**src/rtl/dsp_pipe_ctrl_pkg.sv**
```systemverilog
// Shared encodings for the DSP pipeline hazard controller.
// Opcode macros are only supplied here when the decoder's set is absent.
`ifndef ALU_ADD
`define ALU_NOP    8'h00
`define ALU_ADD    8'h01
`define ALU_SUB    8'h02
`define ALU_MUL    8'h10
`define ALU_MUL_I  8'h11
`define ALU_IMUL   8'h12
`define ALU_IMUL_I 8'h13
`define ALU_MAC    8'h14
`endif
`ifndef MEM_LD
`define MEM_NONE   3'd0
`define MEM_LD     3'd1
`define MEM_ST     3'd2
`endif
`ifndef FLOW_JMP
`define FLOW_NONE  3'd0
`define FLOW_JMP   3'd1
`define FLOW_BEZ   3'd2
`define FLOW_BNEZ  3'd3
`define FLOW_BEQ   3'd4
`endif

package dsp_pipe_ctrl_pkg;

  typedef enum logic {
    ST_RUN     = 1'b0,
    ST_MULWAIT = 1'b1
  } ctrl_state_e;

  localparam logic [1:0] FWD_RF  = 2'd0;
  localparam logic [1:0] FWD_EX  = 2'd1;
  localparam logic [1:0] FWD_MEM = 2'd2;
  localparam logic [1:0] FWD_WB  = 2'd3;

  typedef struct packed {
    logic       v;
    logic [4:0] dest;
    logic       ld;
  } stage_tag_t;

  function automatic logic is_multicycle(
    input logic [7:0] alu_mode
  );
    return alu_mode inside {
      `ALU_MUL, `ALU_MUL_I,
      `ALU_IMUL, `ALU_IMUL_I,
      `ALU_MAC
    };
  endfunction

endpackage

```
**src/rtl/dsp_fwd_match.sv**
```systemverilog
// One read port's forwarding source select.
// Youngest matching in-flight producer wins.
module dsp_fwd_match
  import dsp_pipe_ctrl_pkg::*;
(
  input  logic       en,
  input  logic [4:0] src,
  input  stage_tag_t ex,
  input  logic       mem_v,
  input  logic [4:0] mem_dest,
  input  logic       wb_v,
  input  logic [4:0] wb_dest,
  output logic [1:0] sel
);

  logic hit_ex;
  logic hit_mem;
  logic hit_wb;

  assign hit_ex  = ex.v && (ex.dest == src);
  assign hit_mem = mem_v && (mem_dest == src);
  assign hit_wb  = wb_v && (wb_dest == src);

  // A load still in EX has no data yet; the stall covers it.
  always_comb begin
    sel = FWD_RF;
    if (!en)
      sel = FWD_RF;
    else if (hit_ex)
      sel = ex.ld ? FWD_RF : FWD_EX;
    else if (hit_mem)
      sel = FWD_MEM;
    else if (hit_wb)
      sel = FWD_WB;
  end

endmodule

```
**src/rtl/dsp_pipe_ctrl.sv**
```systemverilog
// Hazard/sequencing control for the ID-EX-MEM-WB DSP pipe:
// forwarding, load-use stall, multiply hold, branch/jump squash.
module dsp_pipe_ctrl
  import dsp_pipe_ctrl_pkg::*;
#(
  parameter int unsigned MUL_LAT = 2
) (
  input  logic       clk,
  input  logic       reset,
  input  logic       id_valid,
  input  logic [2:0] id_src_en,
  input  logic [4:0] id_src1,
  input  logic [4:0] id_src2,
  input  logic [4:0] id_src3,
  input  logic       id_dest_en,
  input  logic [4:0] id_dest,
  input  logic [7:0] id_alu_mode,
  input  logic [2:0] id_mem_mode,
  input  logic [2:0] id_flow_mode,
  input  logic       ex_branch_taken,
  output logic       stall_if,
  output logic       stall_id,
  output logic       bubble_ex,
  output logic       flush_if,
  output logic       ex_hold,
  output logic [1:0] fwd_sel1,
  output logic [1:0] fwd_sel2,
  output logic [1:0] fwd_sel3
);

  localparam int CW = $clog2(MUL_LAT + 1);

  ctrl_state_e   state_q;
  ctrl_state_e   state_d;
  logic [CW-1:0] cnt_q;
  logic [CW-1:0] cnt_d;

  stage_tag_t ex_q;
  stage_tag_t mem_q;
  stage_tag_t ex_d;
  logic       wb_v_q;
  logic [4:0] wb_dest_q;

  logic [2:0] port_en;
  logic [2:0] ex_hit;
  logic       ld_use;
  logic       jmp;
  logic       sel_br;
  logic       sel_lu;
  logic       sel_jmp;
  logic       enter_v;
  logic       mul_issue;

  logic       stall_if_c;
  logic       stall_id_c;
  logic       bubble_c;
  logic       flush_c;
  logic       hold_c;
  logic [1:0] sel1_c;
  logic [1:0] sel2_c;
  logic [1:0] sel3_c;

  assign port_en = id_src_en & {3{id_valid}};

  assign ex_hit[0] = port_en[0]
                  && (id_src1 == ex_q.dest);
  assign ex_hit[1] = port_en[1]
                  && (id_src2 == ex_q.dest);
  assign ex_hit[2] = port_en[2]
                  && (id_src3 == ex_q.dest);

  assign ld_use = ex_q.v && ex_q.ld && |ex_hit;
  assign jmp    = id_valid
               && (id_flow_mode == `FLOW_JMP);

  // Mutually exclusive by construction: branch > load-use > jump.
  assign sel_br  = ex_branch_taken;
  assign sel_lu  = ld_use && !ex_branch_taken;
  assign sel_jmp = jmp && !ex_branch_taken && !ld_use;

  always_comb begin
    stall_if_c = 1'b0;
    stall_id_c = 1'b0;
    bubble_c   = 1'b0;
    flush_c    = 1'b0;
    hold_c     = 1'b0;
    state_d    = state_q;
    cnt_d      = cnt_q;
    mul_issue  = 1'b0;
    unique case (state_q)
      ST_RUN: begin
        unique case (1'b1)
          sel_br: begin
            flush_c  = 1'b1;
            bubble_c = 1'b1;
          end
          sel_lu: begin
            stall_if_c = 1'b1;
            stall_id_c = 1'b1;
            bubble_c   = 1'b1;
          end
          sel_jmp: flush_c = 1'b1;
          default: ;
        endcase
        mul_issue = id_valid && !bubble_c
                 && is_multicycle(id_alu_mode);
        if (mul_issue && (MUL_LAT > 1)) begin
          state_d = ST_MULWAIT;
          cnt_d   = CW'(MUL_LAT - 1);
        end
      end
      ST_MULWAIT: begin
        hold_c     = 1'b1;
        stall_if_c = 1'b1;
        stall_id_c = 1'b1;
        cnt_d      = cnt_q - CW'(1);
        if (cnt_q == CW'(1))
          state_d = ST_RUN;
      end
      default: state_d = ST_RUN;
    endcase
  end

  assign enter_v = id_valid && id_dest_en
                && !bubble_c;

  assign ex_d = '{
    v:    enter_v,
    dest: id_dest,
    ld:   enter_v && (id_mem_mode == `MEM_LD)
  };

  always_ff @(posedge clk) begin
    if (reset) begin
      state_q   <= ST_RUN;
      cnt_q     <= '0;
      ex_q      <= '0;
      mem_q     <= '0;
      wb_v_q    <= 1'b0;
      wb_dest_q <= '0;
    end else begin
      state_q   <= state_d;
      cnt_q     <= cnt_d;
      wb_v_q    <= mem_q.v;
      wb_dest_q <= mem_q.dest;
      if (hold_c) begin
        mem_q <= '0;
      end else begin
        mem_q <= ex_q;
        ex_q  <= ex_d;
      end
    end
  end

  always_ff @(posedge clk) begin
    if (!reset)
      assert (!mem_q.ld || mem_q.v);
  end

  dsp_fwd_match u_fwd1 (
    .en       (port_en[0]),
    .src      (id_src1),
    .ex       (ex_q),
    .mem_v    (mem_q.v),
    .mem_dest (mem_q.dest),
    .wb_v     (wb_v_q),
    .wb_dest  (wb_dest_q),
    .sel      (sel1_c)
  );

  dsp_fwd_match u_fwd2 (
    .en       (port_en[1]),
    .src      (id_src2),
    .ex       (ex_q),
    .mem_v    (mem_q.v),
    .mem_dest (mem_q.dest),
    .wb_v     (wb_v_q),
    .wb_dest  (wb_dest_q),
    .sel      (sel2_c)
  );

  dsp_fwd_match u_fwd3 (
    .en       (port_en[2]),
    .src      (id_src3),
    .ex       (ex_q),
    .mem_v    (mem_q.v),
    .mem_dest (mem_q.dest),
    .wb_v     (wb_v_q),
    .wb_dest  (wb_dest_q),
    .sel      (sel3_c)
  );

  // Everything reads as idle while reset is held.
  assign stall_if  = !reset && stall_if_c;
  assign stall_id  = !reset && stall_id_c;
  assign bubble_ex = !reset && bubble_c;
  assign flush_if  = !reset && flush_c;
  assign ex_hold   = !reset && hold_c;
  assign fwd_sel1  = reset ? FWD_RF : sel1_c;
  assign fwd_sel2  = reset ? FWD_RF : sel2_c;
  assign fwd_sel3  = reset ? FWD_RF : sel3_c;

endmodule
```
**config.mk**
```make
export PLATFORM = ihp-sg13g2
export DESIGN_NAME = dsp_pipe_ctrl
export DESIGN_NICKNAME = d
export VERILOG_FILES = /design/src/rtl/dsp_pipe_ctrl_pkg.sv /design/src/rtl/dsp_fwd_match.sv /design/src/rtl/dsp_pipe_ctrl.sv
export SDC_FILE = /design/constraint.sdc
export NUM_CORES = 1
export LEC_CHECK = 0
export BUFFER_PORTS_ARGS = -buffer_cell sg13g2_buf_2
export CORE_ASPECT_RATIO = 0.9
export CORE_MARGIN = 20
export CORE_UTILIZATION = 50
export CTS_BUF_LIST = sg13g2_buf_8
export CTS_CLUSTER_DIAMETER = 40
export CTS_CLUSTER_SIZE = 6
export DETAILED_ROUTE_END_ITERATION = 7
export GPL_ROUTABILITY_DRIVEN = 0
export HOLD_SLACK_MARGIN = 0.15
export PLACE_DENSITY = 0.77
export SLEW_MARGIN = 20
export SYNTH_ARGS = -nofsm -noshare
export SYNTH_HDL_FRONTEND = slang
export SYNTH_SLANG_ARGS = --single-unit
```
**constraint.sdc**
```tcl
create_clock -name clk -period 1.2 [get_ports clk]
set_input_delay 0 -clock clk [delete_from_list [all_inputs] [get_ports clk]]
set_output_delay 0 -clock clk [all_outputs]
set_load 0.01 [all_outputs]
```
==> results of run 1 <==
[synth_stat cells, drive strengths merged]
library cell / count / share of area [%]
a22oi: 3 / 1.1
and4: 1 / 0.50
nor3: 7 / 3.7
xnor2: 6 / 3.0
nor2: 10 / 2.6
nand3: 12 / 3.7
nand2b: 2 / 0.62
o21ai: 5 / 1.6
xor2: 40 / 20
nand4: 3 / 1.1
nand3b: 1 / 0.44
nand2: 18 / 4.5
a221oi: 1 / 0.50
inv: 7 / 1.4
a21o: 2 / 0.87
tiehi: 1 / 0.25
nor4: 7 / 3.0
dfrbpq: 22 / 37
nor2b: 10 / 3.2
a21oi: 14 / 4.5
buf: 4 / 1.3
and2: 7 / 2.2
and3: 3 / 1.3
or2: 6 / 1.9
[report_power, final]
group          internal (mW)  switching (mW)
sequential              1.02          0.0216
clock                  0.312           0.198
combinational          0.133           0.124
total                   1.47           0.343
[critical path, cell delays in order, from the launching register on]
cell and delay [ns]:
dfrbpq_2 0.22, xor2_1 0.13, nor3_2 0.16, nand3_1 0.13
a21o_1 0.14, o21ai_1 0.14, buf_2 0.13
[registers in the layout, summed over array words and instances (netlist names)]
| signal | flops |
|---|---|
| ex_q | 7 |
| mem_q | 6 |
| wb_dest_q | 5 |
| cnt_q | 2 |
| state_q | 1 |
| wb_v_q | 1 |
[stage by stage]
stage | power (mW) | util (%)
global placement | 1.26 | 64.8
detailed placement | 1.26 | 64.8
floorplan | 1.17 | -
CTS | 1.79 | 71.0
global route | 1.87 | 73.4
finish | 1.81 | 73.4
[cell families after synthesis]
| logic type | after synthesis |
|---|---|
| xor+xnor | 46 |
| flops | 22 |
| compound gates | 25 |
| simple gates | 87 |
| other cells | 1 |
| buf+inv | 11 |
[layout make-up]
cell class	instances	area, um^2
Clock buffer	5	118
Tie cell	22	160
Sequential cell	22	1090
Clock inverter	2	10.9
Multi-Input combinational cell	158	1800
Inverter	7	39.9
Timing Repair Buffer	82	789
Fill cell	262	1450
[per-layer routing]
| metal | GRT usage, % | share of wire [%] | vias up |
|---|---|---|---|
| Metal5 | 0 | 0 | - |
| Metal4 | 0 | 4.3 | 0 |
| Metal3 | 10.7 | 39 | 57 |
| Metal2 | 19.3 | 57 | 708 |
| Metal1 | - | - | 859 |
[final timing paths]
kind | to | slack, ns
setup / recovery | stall_if | 0.01
hold reg to reg | mem_q[4] | 0.31
setup reg to reg | state_q | 0.04
hold / removal | ex_q[6] | 0.16
[what timing repair did]
action	4_1_cts	5_1_grt
resized for setup	1	10
hold endpoints to repair	8	0
pin swaps	5	21
hold buffers	11	0
setup endpoints to repair	3	10
setup buffers	4	11
gates cloned	0	0
==> metrics.md, run 1 <==
| Metric | Value |
|---|---|
| Status | `finished, final reports clean` |
| Chip Height | `112 um` |
| Compound-Gate Fraction of Synth Area | `8.57%` |
| Max rail drop VDD | `6.43 mV` |
| Total gr overflow | `0` |
| Vias | `1624` |
| Hold Violations, Final | `0` |
| Min Hold Slack | `0.160 ns` |
| Metal3 Wirelength | `2790 um` |
| DRC viols | `0` |
| Reg2reg path depth | `7` |
| Endpoint type of the worst setup path | `output port` |
| Diode count | `0` |
| Non-filler instance count after layout | `298` |
| GRT Total Usage | `7.23%` |
| Max Cap Viol | `0` |
| Final Setup Violations | `0` |
| Max Root-Sink Buffers | `2` |
| Hold Startpoint | `reset` |
| Unrepaired setup endpoints after global routing | `true` |
| Commonest non-fill, non-tap cell in the layout | `buf_2` |
| First-pass GRT wire length | `10500 um` |
| Largest net degree at the start of global routing | `9` |
| DRT iter0 DRCs | `121` |
| Well Taps | `0` |
| Layout cell share with drive strength beyond 1 | `26.5%` |
| Cell Pwr Density | `453 nW/um^2` |
| Vias in the first global route | `1587` |
| Die W | `121 um` |
| Total CTS buffers | `5` |
| Antenna-violating nets left | `0` |
| Detailed Place HPWL | `5480 um` |
| Hold Crit Class | `in2reg` |
| Post-synthesis simple-gate area fraction | `28.7%` |
| Max Slew Vio Count | `0` |
| Pins over their fanout limit | `0` |
| Starting Density | `53.5%` |
| Port bufs | `52` |
| Setup CP Type | `reg2out` |
| WL/cell | `24.2 um` |
| First-pass DRT Iterations | `4` |
| Main combinational cell family by area after synthesis | `simple AND/OR/NAND/NOR gates` |
| Post-route cell area | `4000 um^2` |
| Area of the mapped netlist | `2920 um^2` |
| Clk root buf | `buf_8` |
| Area of the core | `5450 um^2` |
| Req. time, crit path | `1.20 ns` |
| Inst Count DP | `265` |
| Avg Vias per Cell | `5.45` |
| Nets | `340` |
| Final worst setup slack | `0.0104 ns` |
| Post-DP Area | `3530 um^2` |
| Clk sinks | `22` |
| Site row count | `18` |
| H-tree levels | `2` |
| Total Die Area | `13600 um^2` |
| Worst-path clk slew | `0.03 ns` |
| Critical-path maximum fanout | `5` |
| Synth warn | `1` |
| Worst Setup SP | `ex_q[2]` |
| FF-to-FF Start | `ex_q[3]` |
| Most frequent cells in the layout | `52 x buf_2, 40 x xor2_1, 22 x tiehi` |
| Leakage | `115 nW` |
| F_max | `841 MHz` |
| Total I/O pin count | `53` |
| Area share of xor/xnor cells in the synthesized design | `22.9%` |
| Worst Hold Depth | `4` |
| CTS tree | `built` |
| Worst-Skew Late Latency | `0.14 ns` |
| Antenna violations before repair | `0` |
| Final Cycle Share | `99.1%` |
| Pre-CTS WS | `0.127 ns` |
| Clock skew | `0.00203 ns` |
| Min cycle time layout | `1.19 ns` |
| Metal2 wire length | `4110 um` |
| Synth Instances | `192` |
| Mapped Avg Cell Area | `15.2 um^2` |
| Worst EP arrival | `1.19 ns` |
| Metal4 wire len | `312 um` |
| Worst slew margin | `92.1%` |
| Wirelength, routed | `7210 um` |
| Mux share of post-synthesis cell area | `0%` |
| Setup TNS | `0 ns` |
| Post-synth cell types | `32` |
| Crit start category | `flop` |
| Area growth, synth to finish | `37.1%` |
| Seq cells post-synth | `22` |
| Least-Margin Pin Slew | `0.198 ns` |
| Post-synthesis sequential area ratio | `36.9%` |
Note: power is estimated with default switching activity, not from simulation.
==> inputs of run 2 (changes only) <==
- REMOVE_ABC_BUFFERS: unset -> 1
==> metrics.md, run 2 (synthesis gave the netlist of run 1 again) <==
| Metric | Value |
|---|---|
| Status | `finished, final reports clean` |
| Min cycle time layout | `1.20 ns` |
| Max reg flops | `7` |
| Post-DP Area | `3530 um^2` |
| Final Setup Violations | `0` |
| Metal3 Wirelength | `2600 um` |
| Total gr overflow | `0` |
| Vias | `1530` |
| Hold Crit Class | `in2reg` |
| Inst Count DP | `265` |
| Total power | `1.80 mW` |
| Worst-Skew Late Latency | `0.14 ns` |
| Chip Height | `112 um` |
| Worst Hold Depth | `4` |
| Area growth, synth to finish | `36.4%` |
| First-pass DRT Iterations | `4` |
| F_max | `834 MHz` |
| Largest net degree at the start of global routing | `9` |
| Total I/O pin count | `53` |
| Least-Margin Pin Slew | `0.182 ns` |
| Non-filler instance count after layout | `294` |
| FF-to-FF Start | `ex_q[3]` |
| Multi-input gate area | `1810 um^2` |
| DRC viols | `0` |
| Area of the core | `5450 um^2` |
| Reg2reg path depth | `6` |
| Fillers | `266` |
| Top reg by flops | `ex_q` |
| Metal4 wire len | `94 um` |
| WL/cell | `23.0 um` |
| Metal2 wire length | `4070 um` |
| Setup TNS | `0 ns` |
| Pins over their fanout limit | `0` |
| Biggest regs | `ex_q x7, mem_q x6, wb_dest_q x5` |
| Hold Startpoint | `id_src_en[0]` |
| Starting Density | `53.5%` |
| Hold Violations, Final | `0` |
| Site row count | `18` |
| Clock skew | `0.00369 ns` |
| Vias in the first global route | `1555` |
| Worst EP arrival | `1.20 ns` |
| Die W | `121 um` |
| Detailed Place HPWL | `5480 um` |
| DRT iter0 DRCs | `90` |
| Nets | `336` |
| CTS tree | `built` |
| WHS Endpoint | `ex_q[0]` |
| Setup CP Type | `reg2out` |
| Cell chain of the critical path | `xor2_1, nor3_2, a22oi_1, a21o_1, o21ai_1, buf_2` |
| Endpoint type of the worst setup path | `output port` |
| Critical-path maximum fanout | `5` |
| Cell Pwr Density | `451 nW/um^2` |
| Clk root buf | `buf_8` |
| Avg Vias per Cell | `5.20` |
| Max Cap Viol | `0` |
| Worst-path clk slew | `0.03 ns` |
| Max Slew Vio Count | `0` |
| Crit start category | `flop` |
| Cell class contributing the biggest share of worst-path delay | `compound AO/OA/AOI/OAI gates` |
| Max rail drop VDD | `4.70 mV` |
| Register area | `1090 um^2` |
| Diode count | `0` |
| Layout cell share with drive strength beyond 1 | `26.5%` |
| Worst reg2reg path endpoint | `state_q` |
| Unrepaired setup endpoints after global routing | `true` |
| Buffer and inverter count on the worst path | `1` |
| Wirelength, routed | `6770 um` |
| Commonest non-fill, non-tap cell in the layout | `buf_2` |
| GRT Total Usage | `6.87%` |
| Post-layout util | `73.0%` |
| Total Die Area | `13600 um^2` |
| Delay of the slowest critical-path stage | `0.21 ns` |
| Post-route cell area | `3980 um^2` |
| Antenna-violating nets left | `0` |
| Clk sinks | `22` |
| Most frequent cells in the layout | `52 x buf_2, 40 x xor2_1, 22 x tiehi` |
| Antenna violations before repair | `0` |
| Req. time, crit path | `1.20 ns` |
| H-tree levels | `2` |
| Well Taps | `0` |
| Flop-to-flop setup slack | `0.09 ns` |
| Max Root-Sink Buffers | `2` |
| Final Cycle Share | `99.9%` |
| Worst slew margin | `92.7%` |
| Leakage | `116 nW` |
| First-pass GRT wire length | `10200 um` |
| Crit path depth | `6` |
| Critical-path top delay cell | `dfrbpq_2` |
| Port bufs | `52` |
| Total CTS buffers | `5` |
[run 2: cell count changes in the layout (fill, tap and decap cells not counted)]
cell and delta:
a21oi_1 +2, nor2_1 +1, buf_1 -4, nor4_1 -2, a21oi_2 -2, nor2_2 -1
nor4_2 +2
[run 2: what timing repair did]
action | in CTS | in global routing
hold endpoints to repair | 7 | 0
resized for setup | 2 | 8
pin swaps | 5 | 13
endpoints found under the setup margin | 3 | 10
hold buffers | 11 | 0
setup buffers | 3 | 8
[run 2: power by group]
part           switching (mW)  internal [mW]
registers              0.0206           1.02
logic                   0.122          0.132
clock network           0.185          0.312
total                   0.328           1.47
[run 2: worst max path at each step]
stage / start / endpoint
final: ex_q[5] / stall_if
after global routing: ex_q[3] / stall_if
after CTS: ex_q[3] / stall_id
after detailed placement: ex_q[3] / state_q
after global placement: ex_q[2] / stall_id
after floorplan: ex_q[3] / state_q
[run 2: worst reg2reg max path: stages (launching register included)]
cell      delay, ns
dfrbpq_2       0.21
xor2_1         0.17
nor3_2         0.07
a22oi_1        0.15
buf_1          0.12
a21oi_2        0.07
a221oi_1       0.16
[run 2: metrics by stage]
step / setup WS, ns / hold slack, ns
floorplan: 0.264 / 0.0527
global placement: 0.134 / 0.180
detailed placement: 0.0996 / 0.187
CTS: 0.00157 / 0.160
global route: -0.0571 / 0.191
finish: 0.00157 / 0.175
[run 2: cell type report]
class	count	share of cell area (%)
repair buffers	78	19.1
clock buffers	5	2.96
flip-flops and latches	22	27.3
multi-input cells	158	45.4
inverters	7	1.00
clock inverters	2	0.273
tie cells	22	4.01
[run 2: layer usage]
| metal | global-route usage [%] | vias up | part of all wire (%) |
|---|---|---|---|
| Metal1 | - | 846 | - |
| Metal2 | 18.9 | 668 | 60 |
| Metal3 | 9.74 | 16 | 38 |
| Metal4 | 0 | 0 | 1.4 |
| Metal5 | 0 | - | 0 |
